### config.mk
export PLATFORM = ihp-sg13g2
export DESIGN_NAME = vga_sync_gen
export DESIGN_NICKNAME = d
export VERILOG_FILES = /design/src/rtl/vga_sync_gen_pkg.sv /design/src/rtl/vga_sync_gen_tick.sv /design/src/rtl/vga_sync_gen.sv
export SDC_FILE = /design/constraint.sdc
export NUM_CORES = 1
export LEC_CHECK = 0
export BUFFER_PORTS_ARGS = -buffer_cell sg13g2_buf_2
export CAP_MARGIN = 40
export CORE_MARGIN = 22
export CORE_UTILIZATION = 50
export CTS_CLUSTER_SIZE = 6
export DETAILED_ROUTE_END_ITERATION = 10
export PLACE_DENSITY = 0.76
export SYNTH_ARGS = -nofsm -noshare
export SYNTH_HDL_FRONTEND = slang
export SYNTH_SLANG_ARGS = --single-unit
### constraint.sdc
create_clock -name clk -period 2.2 [get_ports clk]
set_input_delay 0.66 -clock clk [delete_from_list [all_inputs] [get_ports clk]]
set_output_delay 0.66 -clock clk [all_outputs]
set_load 0.005 [all_outputs]
### src/rtl/vga_sync_gen_pkg.sv
// Shared 640x480@60 raster defaults, counter type and sync-flag bundle for the
// VGA timing path; the image-memory stage imports the same package.
package vga_sync_gen_pkg;
  localparam int VGA_CNT_W     = 10;
  localparam int VGA_H_DISPLAY = 640;
  localparam int VGA_H_FRONT   = 16;
  localparam int VGA_H_SYNC    = 96;
  localparam int VGA_H_BACK    = 48;
  localparam int VGA_V_DISPLAY = 480;
  localparam int VGA_V_FRONT   = 10;
  localparam int VGA_V_SYNC    = 2;
  localparam int VGA_V_BACK    = 33;
  localparam int VGA_PIPE_MAX  = 4;

  typedef logic [VGA_CNT_W-1:0] vga_cnt_t;

  typedef struct packed {
    logic vid;
    logic hs;
    logic vs;
  } vga_flags_t;

  // True when lo <= c < hi.
  function automatic logic in_window(input vga_cnt_t c, input int lo, input int hi);
    return (int'(c) >= lo) && (int'(c) < hi);
  endfunction
endpackage

### src/rtl/vga_sync_gen_tick.sv
// Pixel-rate tick divider: one registered pulse every CLK_DIV enabled clocks.
// With en low the divider holds and the tick output is masked.
module vga_tick_gen #(
  parameter int CLK_DIV = 4
) (
  input  logic clk_i,
  input  logic rst_ni,
  input  logic en_i,
  output logic tick_o
);
  localparam int DIV_W = (CLK_DIV > 1) ? $clog2(CLK_DIV) : 1;
  localparam logic [DIV_W-1:0] DIV_LAST = DIV_W'(CLK_DIV - 1);

  logic [DIV_W-1:0] div_q, div_d;
  logic             tick_q, tick_d;

  always_comb begin
    div_d  = div_q;
    tick_d = tick_q;
    if (en_i) begin
      tick_d = (div_q == DIV_LAST);
      div_d  = (div_q == DIV_LAST) ? '0 : div_q + 1'b1;
    end
  end

  always_ff @(posedge clk_i or negedge rst_ni) begin
    if (!rst_ni) begin
      div_q  <= '0;
      tick_q <= 1'b0;
    end else begin
      div_q  <= div_d;
      tick_q <= tick_d;
    end
  end

  assign tick_o = tick_q & en_i;
endmodule

### src/rtl/vga_sync_gen.sv
// Raster timing generator: h/v counters on the pixel tick, registered flag
// decode, and a tick-clocked delay line aligning sync/video_on with ROM data.
module vga_sync_gen
  import vga_sync_gen_pkg::*;
#(
  parameter int CLK_DIV   = 4,
  parameter int H_DISPLAY = VGA_H_DISPLAY,
  parameter int H_FRONT   = VGA_H_FRONT,
  parameter int H_SYNC    = VGA_H_SYNC,
  parameter int H_BACK    = VGA_H_BACK,
  parameter int V_DISPLAY = VGA_V_DISPLAY,
  parameter int V_FRONT   = VGA_V_FRONT,
  parameter int V_SYNC    = VGA_V_SYNC,
  parameter int V_BACK    = VGA_V_BACK,
  parameter bit SYNC_POL  = 1'b0,
  parameter int PIPE_DLY  = 1
) (
  input  logic                 clk,
  input  logic                 rst,
  input  logic                 en,
  output logic                 pixel_tick,
  output logic [VGA_CNT_W-1:0] pixel_x,
  output logic [VGA_CNT_W-1:0] pixel_y,
  output logic                 video_on,
  output logic                 hsync,
  output logic                 vsync,
  output logic                 line_start,
  output logic                 frame_start
);
  localparam int H_TOTAL = H_DISPLAY + H_FRONT + H_SYNC + H_BACK;
  localparam int V_TOTAL = V_DISPLAY + V_FRONT + V_SYNC + V_BACK;
  localparam vga_cnt_t H_LAST = vga_cnt_t'(H_TOTAL - 1);
  localparam vga_cnt_t V_LAST = vga_cnt_t'(V_TOTAL - 1);

  if (CLK_DIV < 1) begin : gen_bad_div
    $error("vga_sync_gen: CLK_DIV must be at least 1");
  end
  if (PIPE_DLY < 0 || PIPE_DLY > VGA_PIPE_MAX) begin : gen_bad_dly
    $error("vga_sync_gen: PIPE_DLY out of range 0..4");
  end
  if (H_TOTAL > (1 << VGA_CNT_W) || V_TOTAL > (1 << VGA_CNT_W)) begin : gen_bad_total
    $error("vga_sync_gen: raster totals exceed counter width");
  end

  logic tick;

  vga_tick_gen #(.CLK_DIV(CLK_DIV)) u_tick (
    .clk_i  (clk),
    .rst_ni (rst),
    .en_i   (en),
    .tick_o (tick)
  );

  vga_cnt_t   h_q, h_d, v_q, v_d;
  vga_flags_t raw_q, raw_d;
  logic       ls_q, ls_d, fs_q, fs_d;

  // Flags are decoded from the next counts so they land with pixel_x/pixel_y.
  always_comb begin
    h_d   = h_q;
    v_d   = v_q;
    raw_d = raw_q;
    ls_d  = 1'b0;
    fs_d  = 1'b0;
    if (tick) begin
      h_d = (h_q == H_LAST) ? '0 : h_q + 1'b1;
      if (h_q == H_LAST) begin
        v_d = (v_q == V_LAST) ? '0 : v_q + 1'b1;
      end
      raw_d.vid = (int'(h_d) < H_DISPLAY) && (int'(v_d) < V_DISPLAY);
      raw_d.hs  = in_window(h_d, H_DISPLAY + H_FRONT, H_DISPLAY + H_FRONT + H_SYNC);
      raw_d.vs  = in_window(v_d, V_DISPLAY + V_FRONT, V_DISPLAY + V_FRONT + V_SYNC);
      ls_d      = (h_q == H_LAST);
      fs_d      = (h_q == H_LAST) && (v_q == V_LAST);
    end
  end

  always_ff @(posedge clk or negedge rst) begin
    if (!rst) begin
      h_q   <= '0;
      v_q   <= '0;
      raw_q <= '0;
      ls_q  <= 1'b0;
      fs_q  <= 1'b0;
    end else begin
      h_q   <= h_d;
      v_q   <= v_d;
      raw_q <= raw_d;
      ls_q  <= ls_d;
      fs_q  <= fs_d;
    end
  end

  vga_flags_t out_f;

  if (PIPE_DLY == 0) begin : gen_nodly
    assign out_f = raw_q;
  end else begin : gen_dly
    vga_flags_t [PIPE_DLY-1:0] dly_q;

    always_ff @(posedge clk or negedge rst) begin
      if (!rst) begin
        dly_q <= '0;
      end else if (tick) begin
        dly_q[0] <= raw_q;
        for (int i = 1; i < PIPE_DLY; i++) begin
          dly_q[i] <= dly_q[i-1];
        end
      end
    end

    assign out_f = dly_q[PIPE_DLY-1];
  end

  assign pixel_tick  = tick;
  assign pixel_x     = h_q;
  assign pixel_y     = v_q;
  assign video_on    = out_f.vid;
  assign hsync       = out_f.hs ? SYNC_POL : ~SYNC_POL;
  assign vsync       = out_f.vs ? SYNC_POL : ~SYNC_POL;
  assign line_start  = ls_q & en;
  assign frame_start = fs_q & en;
endmodule

## Word level (Yosys, flattened, before mapping)

Index checks and enable logic that the tools add are counted.

- $add $sub $neg: 3
- Order comparisons: 6
- Equal/unequal tests: 3
- Mux-type cells: 9
- Bitwise logic cells: 3
- Reduce and logical (&&, ||, !) cells: 4

Operators with widths:

| operator | number |
|---|---|
| $mux 10 | 4 |
| $add 10x1->10 const B | 2 |
| $eq 10x10->1 const B | 2 |
| $lt 10x10->1 const B | 2 |
| $lt 10x9->1 const B | 2 |
| $ge 10x10->1 const B | 1 |
| $ge 10x9->1 const B | 1 |
| $logic_and 1x1->1 | 4 |
| $mux 1 | 4 |
| $and 1x1->1 | 3 |
| $add 2x1->2 const B | 1 |
| $eq 2x2->1 const B | 1 |
| $mux 2 | 1 |

- Flip-flop bits (word level): 31
- Input bits: 3
- Output and inout bits: 26
- Logic and storage cells: 40

## Depth between registers and ports, before layout

Gate-level depths: netlist (run 1).

- Depth in word-level cells: 6
- Gate-level depth with buffers: 7
- Mapped depth without buffers: 5

## Hierarchy

From an unflattened synthesis (run 1), not the netlist that was laid out.

- Cell total of the unflattened synthesis: 165
- Area total of the unflattened synthesis: 2888.5 um^2

Modules (own cells, without submodules):

| module | times used | cells each | area each (um^2) | seq. area each (um^2) |
|---|---|---|---|---|
| vga_sync_gen | 1 | 155 | 2668.9 | 1371.7 |
| vga_tick_gen | 1 | 10 | 219.5 | 147.0 |

## Worst setup path before layout (run 1)

OpenSTA, ideal clock, no wires.

- Kind: input to output
- Start: input en
- End: output pixel_tick
- Arrival: 0.990 ns
- Required time: 1.540 ns
- Slack: 0.550 ns
- Stages on the path: 3
- Buffers on the path: 1
- Path through: nand2_2 inv_1 buf_1

- Word-level cells in the longest chain between the ends: 1

RTL lines:

| what | RTL line | RTL |
|---|---|---|
| start: declaration | vga_sync_gen.sv:20 | `input logic en,` |
| $and 1x1->1 | vga_sync_gen_tick.sv:36 | `assign tick_o = tick_q & en_i;` |
| end: declaration | vga_sync_gen.sv:21 | `output logic pixel_tick,` |

No other way between the ends.

## Worst setup path after layout (run 1)

Same ends and word-level chain as after synthesis.

==> metrics.md, run 1 <==
| Metric | Value |
|---|---|
| CORE AREA | 0.005412 sq mm |
| Largest net degree at the start of global routing | 9 |
| Top cell type's share of synthesized area | 0.5308 |
| Root buffer cell | buf_4 |
| Placement Setup Slack | 0.3804 ns |
| N_taps | 0 |
| Minimum clock period | 1.804 ns |
| Setup Crit Path Kind | primary input to primary output |
| R2R Setup Slk | 0.70 ns |
| Register area share after synthesis | 0.5308 |
| Most frequent cell after synthesis | dfrbpq_1 |
| Post-Syn Area | 0.002861 sq mm |
| Cells after Synth | 164 |
| Post-CTS setup buffers | 0 |
| Synth area leaders | dfrbpq_1 53%, xnor2_1 7.6%, o21ai_1 6.0%, nand2_1 4.1%, and2_1 3.8% |
| Worst Setup SP | en |
| Initial core utilization | 0.5287 |
| Number of distinct library cells after synthesis | 30 |
| Number of buffers created by CTS | 9 |
| First-iteration detailed-routing DRC count | 45 |
| Final Setup Violations | 0 |
| Initial antenna violation count | 0 |
| Relative slew margins | 0.8757 |
| Syn Nets | 167 |
| First-pass GRT wire length | 8200 um |
| Most used DFF post-synth | dfrbpq_1 |
| CTS tree | built |
| Worst R2R End | pixel_y[7] |
| RSZ-0062 raised after global routing | false |
| Post-CTS Resized | 0 |
| Fin nets | 210 |
| Max Freq | 554.2 MHz |
| Port bufs | 28 |
| PwrDens | 427.0 mW/mm^2 |
| Hold Startpoint | u_tick.div_q[1] |
| CP Data Arrival Time | 1.14 ns |
| Max-fanout violation count | 0 |
| Clk slew on worst S/H paths | 0.03 ns |
| Hold path endpoint | u_tick.div_q[1] |
| Multi-input logic area | 0.001214 sq mm |
| Residual DRC count | 0 |
| Detailed Place HPWL | 3855 um |
| Status | finished clean |
| GR Overflow Total | 0 |
| CTS Hold Buffers Added | 0 |
| CP endpoint kind | primary output |
| Critical path launch point type | primary input |
| Setup TNS | 0 ns |
| Yosys reg bits | 31 |
| GR Util All Layers | 0.05232 |
| Via Count | 1284 |
| Commonest cells in the netlist | 31 x dfrbpq_1, 19 x o21ai_1, 16 x nand2_1 |
| Diodes inserted | 0 |
| Crit-path max FO | 8 |
| Max VDD drop | 2.930 mV |
| Design Power | 0.001388 W |
| Share of post-route cells with drive strength above 1 | 0.2039 |
| Crit share post-route | 0.8201 |
| # clock sinks | 31 |
| Htree depth | 3 |
| Die area | 0.01431 sq mm |
| Die Ht | 119.6 um |
| WHS Path Cells | 1 |
| Die X-Extent | 119.6 um |
| Vias/cell | 6.233 |
| Synth area leader | dfrbpq_1 |
| GP Congestion | 0.4930 |
| Final Max Tran Viols | 0 |
| Filler Cell Count | 294 |
| Worst Tran Pin Value | 0.3118 ns |
| Routed wire length | 5066 um |
| Clock Latency Late Sink | 0.22 ns |
| Util after Layout | 0.6004 |
| Max-cap violations | 0 |
| Synth Warn # | 1 |
| Clk buf depth | 2 |
| Layout area overhead | 13.57% |
| FF-to-FF path depth | 6 |
| Static Leak | 149.1 nW |
| HP Class | register to register |
| Syn_area_per_cell | 17.45 sq um |
| Antenna-violating nets left | 0 |
| Crit path required time | 1.54 ns |
| Ports | 29 |
| FF/Latch Area | 0.001519 sq mm |
| FF-to-FF Start | pixel_x[0] |
| Rows | 19 |
| Wire per inst | 24.59 um |
| Fin. Hold Viols | 0 |
| Final worst setup slack | 0.3958 ns |
| Final Skew | 0.005374 ns |
| Vias in the first global route | 1351 |
| TritonRoute pass-1 iters | 4 |
logic make-up after synthesis:
group	Yosys count	share of synthesized area
AO/OA/AOI/OAI	28	0.09573
XOR/XNOR	16	0.08117
AND/OR/NAND/NOR	69	0.2213
flip-flops	31	0.5308
buffers and inverters	16	0.04502
multiplexers	4	0.02600
state kept, by name (all words and copies together), names as in the netlist, 2 cells and up:
register       cells
gen_dly.dly_q      2
pixel_x           10
pixel_y           10
raw_q              3
u_tick.div_q       2
critical path, stage by stage:
cell and delay, ns:
buf_2 0.09, nand2_2 0.13, inv_1 0.14, buf_2 0.11
worst max path at each step:
stage	cells after the start	slack, ns	to
global route	4	0.33	pixel_tick
detailed placement	6	0.38	pixel_y[7]
floorplan	3	0.55	pixel_tick
finish	4	0.40	pixel_tick
CTS	4	0.38	pixel_tick
global placement	4	0.40	pixel_tick
metal layers:
| metal | global-route usage | vias up | routed length, um |
|---|---|---|---|
| Metal5 | 0 | - | 0 |
| Metal4 | 0 | 0 | 97 |
| Metal3 | 0.07788 | 20 | 2173 |
| Metal2 | 0.1393 | 593 | 2794 |
| Metal1 | - | 671 | - |
report_power, final:
| group | total [W] | switching (W) | internal, W |
|---|---|---|---|
| sequential | 0.000946 | 0.0000548 | 0.000891 |
| clock | 0.000280 | 0.000129 | 0.000150 |
| combinational | 0.000162 | 0.0000763 | 0.0000858 |
| total | 0.00139 | 0.000260 | 0.00113 |
area by class of cell:
type | count | area share
multi-input combinational | 117 | 0.3735
clock buffer | 9 | 0.04020
sequential | 31 | 0.4673
clock inverter | 1 | 0.001675
inverter | 11 | 0.01898
timing repair buffer | 37 | 0.09827
placed cells by master, fill, tap and decap left out, drive strengths merged:
master  count
buf        46
dfrbpq     31
o21ai      19
nand2      17
xnor2      15
and2       12
inv        12
nor3        8
nand4       7
nand3       7
nor2        6
nor4        4
mux2        4
nand2b      3
a21oi       3
a21o        3
or2         2
a22oi       2
nand3b      1
nor2b       1
a221oi      1
and3        1
xor2        1
metrics by stage:
stage / instance area [sq um] / hold WS, ns / std cells
after detailed placement: 3114 / 0.2772 / 196
after CTS: 3250 / 0.2866 / 206
after floorplan: 2861 / 0.2586 / 164
after global placement: 3114 / 0.2693 / 196
final: 3250 / 0.2828 / 206
after global routing: 3250 / 0.3048 / 206
(Power assumes the default switching activity.)
==> inputs of run 2 (changes only) <==
clock period = 1.7 ns   (was 2.2 ns; I/O delays follow)
==> run 2 against run 1 <==
Cell area rose by 1.2%. Combinational power up 35%. Via count fell by 5.4%. Register-to-register slack worse by 0.38 ns. Highest routed layer unchanged. Largest cell class unchanged. Sequential power is 30% higher. Die area unchanged. Hold slack gained 0.0034 ns.
==> metrics.md, run 2 (synthesis results as in run 1) <==
| Metric | Value |
|---|---|
| Status | finished clean |
| Die area | 0.01431 sq mm (unchanged) |
| Fin. Hold Viols | 0 (unchanged) |
| Final Skew | 0.005156 ns (-0.0002181 ns) |
| CORE AREA | 0.005412 sq mm (unchanged) |
| Initial core utilization | 0.5287 (unchanged) |
| Setup TNS | 0 ns (unchanged) |
| Max Freq | 708.5 MHz |
| Most common cell on crit path | buf_2 |
| Htree depth | 3 (unchanged) |
| Crit path required time | 1.19 ns (-0.35 ns) |
| Wire per inst | 22.75 um (-7.5%) |
| RSZ-0062 raised after global routing | false |
| N_taps | 0 (unchanged) |
| GR Util All Layers | 0.05117 (-0.001158) |
| Max-cap violations | 0 (unchanged) |
| Post-CTS Resized | 0 (unchanged) |
| Largest net degree at the start of global routing | 9 (unchanged) |
| Placement Setup Slack | 0.2118 ns (-0.1686 ns) |
| Most common cell after layout, fill and taps aside | dfrbpq_1 |
| Clk buf depth | 2 (unchanged) |
| Buffers & Inverters on Critical Path | 3 (unchanged) |
| Root buffer cell | buf_4 |
| CP cell instances | buf_2 -> nand2_2 -> inv_1 -> buf_2 |
| PwrDens | 547.0 mW/mm^2 (+28%) |
| Crit-path max FO | 7 (-1) |
| Metal2 Wirelength | 2711 um (-3.0%) |
| CP endpoint kind | primary output |
| Vias/cell | 5.758 (-7.6%) |
| Die Ht | 119.6 um (unchanged) |
| Util after Layout | 0.6074 (+0.007040) |
| Via Count | 1215 (-5.4%) |
| R2R Setup Slk | 0.32 ns (-0.38 ns) |
| CTS Hold Buffers Added | 0 (unchanged) |
| Layout area overhead | 14.90% |
| First-pass GRT wire length | 7898 um (-3.7%) |
| Static Leak | 147.4 nW (-1.2%) |
| Final Setup Violations | 0 (unchanged) |
| Routed wire length | 4801 um (-5.2%) |
| CP max-delay cell | buf_2 |
| CP delay by family, top | buffers and inverters |
| Final worst setup slack | 0.2886 ns (-0.1071 ns) |
| Die X-Extent | 119.6 um (unchanged) |
| TritonRoute pass-1 iters | 4 (unchanged) |
| Critical path launch point type | primary input |
| Worst Tran Pin Value | 0.3126 ns (+0.0008175 ns) |
| Final Max Tran Viols | 0 (unchanged) |
| Detailed Place HPWL | 3795 um (-1.5%) |
| Post-CTS setup buffers | 0 (unchanged) |
| WL Metal4 | 140 um (+44%) |
| Share of post-route cells with drive strength above 1 | 0.2038 (about the same) |
| Top Metal Used | Metal4 |
| Minimum clock period | 1.411 ns |
| # clock sinks | 31 (unchanged) |
| Port bufs | 28 (unchanged) |
| Metal3 wire length | 1950 um (-10%) |
| Commonest cells after routing, fill and taps aside | 31 x dfrbpq_1, 29 x buf_2, 19 x o21ai_1 |
| Initial antenna violation count | 0 (unchanged) |
| Setup Crit Path Kind | primary input to primary output |
| GR Overflow Total | 0 (unchanged) |
| Relative slew margins | 0.8753 (about the same) |
| Crit share post-route | 0.8302 |
| Vias in the first global route | 1260 (-6.7%) |
| CTS tree | built |
| Clock Latency Late Sink | 0.22 ns (about the same) |
| Rows | 19 (unchanged) |
| HP Class | register to register |
| Diodes inserted | 0 (unchanged) |
| Design Power | 0.001798 W (+30%) |
| Number of buffers created by CTS | 9 (unchanged) |
| CP Data Arrival Time | 0.90 ns (-0.24 ns) |
| GP Congestion | 0.4928 (about the same) |
| Clk slew on worst S/H paths | 0.03 ns (about the same) |
| Max VDD drop | 2.042 mV (-30%) |
| Residual DRC count | 0 (unchanged) |
| Ports | 29 (unchanged) |
| Max-fanout violation count | 0 (unchanged) |
| Max incr delay on CP | 0.11 ns (-0.03 ns) |
| Antenna-violating nets left | 0 (unchanged) |
| Fin nets | 215 (+2.4%) |
| First-iteration detailed-routing DRC count | 80 (+78%) |
run 2: changes by cell type in the layout (fill, tap and decap cells not counted):
cell   previous run  this run
buf_1             9        13
buf_2            28        29
run 2: power by group:
group	internal [W]	total (W)	switching, W
logic	0.000115	0.000218	0.000103
clock network	0.000195	0.000354	0.000159
registers	0.00115	0.00123	0.0000725
run 2: metrics by stage:
step / hold WS [ns] / area, sq um / std cells
floorplan: 0.2586 / 2861 / 164
detailed placement: 0.2768 / 3152 / 201
finish: 0.2862 / 3288 / 211
CTS: 0.2867 / 3288 / 211
global route: 0.2959 / 3288 / 211
global placement: 0.2705 / 3152 / 201
run 2: routing by layer:
| metal | vias to the layer above | global-route usage |
|---|---|---|
| Metal5 | - | 0 |
| Metal4 | 0 | 0 |
| Metal3 | 24 | 0.07585 |
| Metal2 | 512 | 0.1366 |
| Metal1 | 679 | - |
run 2: final cells by class:
class                   count  area [sq um]
fillers                   286          2125
flip-flops and latches     31          1519
clock buffers               9         130.6
inverters                  11         61.69
multi-input cells         117          1214
clock inverters             1         5.443
repair buffers             42         357.4
run 2: worst reg2reg max path, delay by kind of cell, from the launching register on:
| family | cells | stage delay, ns |
|---|---|---|
| simple gates | 2 | 0.51 |
| mux | 1 | 0.23 |
| compound gates | 2 | 0.29 |
| flops | 1 | 0.24 |
run 2: worst paths after layout:
kind,to,from,cells after the start
worst min register to register,u_tick.div_q[1],u_tick.div_q[1],1
worst max register to register,raw_q[2],pixel_x[7],5
worst min-delay path,u_tick.div_q[1],u_tick.div_q[1],1
max in group asynchronous,raw_q[1],rst,3
worst max-delay path,pixel_tick,en,4
min in group asynchronous,pixel_y[8],rst,1
==> inputs of run 3 (changes only) <==
clock period = 1.35 ns   (was 1.7 ns; I/O delays follow)
==> run 3 against run 2 <==
Critical path depth increased by 3. Register-to-register slack got worse by 0.21 ns. Largest cell class unchanged. First-iteration DRC count increased by 20%. Global-route usage increased by 0.29 points.
==> metrics.md, run 3 (synthesis results as in run 1) <==
| Metric | Value |
|---|---|
| Max-fanout violation count | 0 (unchanged) |
| Relative slew margins | 0.8969 (+0.02162) |
| Crit path required time | 1.45 ns (+0.26 ns) |
| Htree depth | 3 (unchanged) |
| Min Hold Slack | 0.2911 ns (+0.004871 ns) |
| Filler Cell Count | 305 (+6.6%) |
| Max VDD drop | 4.308 mV (+110%) |
| Final Max Tran Viols | 0 (unchanged) |
| WL Metal4 | 101 um (-28%) |
| Final Skew | 0.007032 ns (+0.001877 ns) |
| Multi-input logic area | 0.001214 sq mm (unchanged) |
| PwrDens | 683.1 mW/mm^2 (+25%) |
| Fin. Hold Viols | 0 (unchanged) |
| Status | finished clean |
| First-iteration detailed-routing DRC count | 96 (+20%) |
| Initial core utilization | 0.5287 (unchanged) |
| Die Ht | 119.6 um (unchanged) |
| Vias/cell | 6.009 (+4.4%) |
| Clock Latency Late Sink | 0.22 ns (about the same) |
| Diodes inserted | 0 (unchanged) |
| Clk buf depth | 2 (unchanged) |
| FF-to-FF path depth | 7 (+2) |
| Residual DRC count | 0 (unchanged) |
| CP max-delay cell | dfrbpq_1 |
| CP Data Arrival Time | 1.34 ns (+0.44 ns) |
| Die X-Extent | 119.6 um (unchanged) |
| Metal2 Wirelength | 2876 um (+6.1%) |
| First-pass GRT wire length | 8308 um (+5.2%) |
| Vias in the first global route | 1313 (+4.2%) |
| CTS Hold Buffers Added | 0 (unchanged) |
| Max-cap violations | 0 (unchanged) |
| Worst Tran Pin Value | 0.2584 ns (-0.05421 ns) |
| Ports | 29 (unchanged) |
| Metal3 wire length | 2237 um (+15%) |
| HP Class | register to register |
| TritonRoute pass-1 iters | 4 (unchanged) |
| CTS tree | built |
| Antenna-violating nets left | 0 (unchanged) |
| GR Util All Layers | 0.05406 (+0.002895) |
| CORE AREA | 0.005412 sq mm (unchanged) |
| CP cell instances | nand4_1 -> buf_4 -> nor4_2 -> buf_2 -> nand2_1 -> nor3_1 -> a21o_1 |
| Commonest cells after routing, fill and taps aside | 31 x dfrbpq_1, 29 x buf_2, 19 x o21ai_1 |
| Largest net degree at the start of global routing | 9 (unchanged) |
| Design Power | 0.002276 W (+27%) |
| Final Setup Violations | 0 (unchanged) |
| N_taps | 0 (unchanged) |
| Number of buffers created by CTS | 9 (unchanged) |
| Most common cell after layout, fill and taps aside | dfrbpq_1 |
| Detailed Place HPWL | 3981 um (+4.9%) |
| Max incr delay on CP | 0.23 ns (+0.12 ns) |
| CP endpoint kind | register |
| Clk slew on worst S/H paths | 0.04 ns (about the same) |
| Crit share post-route | 0.9202 |
| Max Freq | 805.0 MHz |
| Share of post-route cells with drive strength above 1 | 0.2037 (about the same) |
| Root buffer cell | buf_4 |
| Wire per inst | 24.15 um (+6.1%) |
| # clock sinks | 31 (unchanged) |
| Routed wire length | 5216 um (+8.6%) |
| FF/Latch Area | 0.001519 sq mm (unchanged) |
| Setup Crit Path Kind | register to register |
| GR Overflow Total | 0 (unchanged) |
| Critical path launch point type | register |
| WHS Path Cells | 1 (unchanged) |
| Initial antenna violation count | 0 (unchanged) |
| Static Leak | 143.0 nW (-3.0%) |
| GP Congestion | 0.4958 (+0.61%) |
| Layout area overhead | 16.42% |
| Rows | 19 (unchanged) |
| Crit-path max FO | 5 (-2) |
| Minimum clock period | 1.242 ns |
| Port bufs | 28 (unchanged) |
| Via Count | 1298 (+6.8%) |
| Die area | 0.01431 sq mm (unchanged) |
| Fin nets | 220 (+2.3%) |
## run 3: path summary, 6_finish.rpt
kind / from / to / slack (ns)
setup / recovery: pixel_x[1] / pixel_y[3] / 0.11
hold / removal: u_tick.div_q[0] / u_tick.div_q[0] / 0.29
setup reg to reg: pixel_x[1] / pixel_y[3] / 0.11
hold reg to reg: u_tick.div_q[0] / u_tick.div_q[0] / 0.29
max in group asynchronous: rst / pixel_x[9] / 0.62
min in group asynchronous: rst / pixel_y[4] / 0.43
## run 3: area by class of cell
class                      instances  share of cell area
sequential                        31              0.4559
timing repair buffer              47              0.1204
inverter                          11             0.01852
multi-input combinational        117              0.3644
clock buffer                       9             0.03922
clock inverter                     1            0.001634
## run 3: critical path, delay by kind of cell (launching register included)
| kind | cells | cell delay [ns] |
|---|---|---|
| buffers and inverters | 2 | 0.26 |
| AND/OR/NAND/NOR | 4 | 0.52 |
| flip-flops | 1 | 0.23 |
| AO/OA/AOI/OAI | 1 | 0.10 |
## run 3: what timing repair did
| item | 4_1_cts | 5_1_grt |
|---|---|---|
| gates resized for setup | 0 | 1 |
| endpoints found under the setup margin | 0 | 5 |
| setup buffers | 0 | 2 |
## run 3: through the flow
step / util / setup slack, ns / std cells / setup TNS [ns] / cell area [sq um]
2_1_floorplan: - / 0.07976 / 164 / 0 / 2861
3_3_place_gp: 0.5860 / 0.1132 / 204 / 0 / 3172
3_5_place_dp: 0.5860 / 0.07854 / 204 / 0 / 3172
4_1_cts: 0.6111 / 0.06649 / 214 / 0 / 3308
5_1_grt: 0.6155 / -0.0001918 / 216 / -0.0002104 / 3331
6_report: 0.6155 / 0.1078 / 216 / 0 / 3331
## run 3: layer usage
metal / vias to the layer above / GRT usage / part of all wire
Metal2: 585 / 0.1389 / 0.55
Metal5: - / 0 / 0
Metal4: 0 / 0 / 0.019
Metal1: 692 / - / -
Metal3: 21 / 0.08420 / 0.43
## run 3: power by group
group	internal, W	switching (W)
Sequential	0.00145	0.0000784
Combinational	0.000151	0.000139
Clock	0.000245	0.000210
Total	0.00185	0.000427
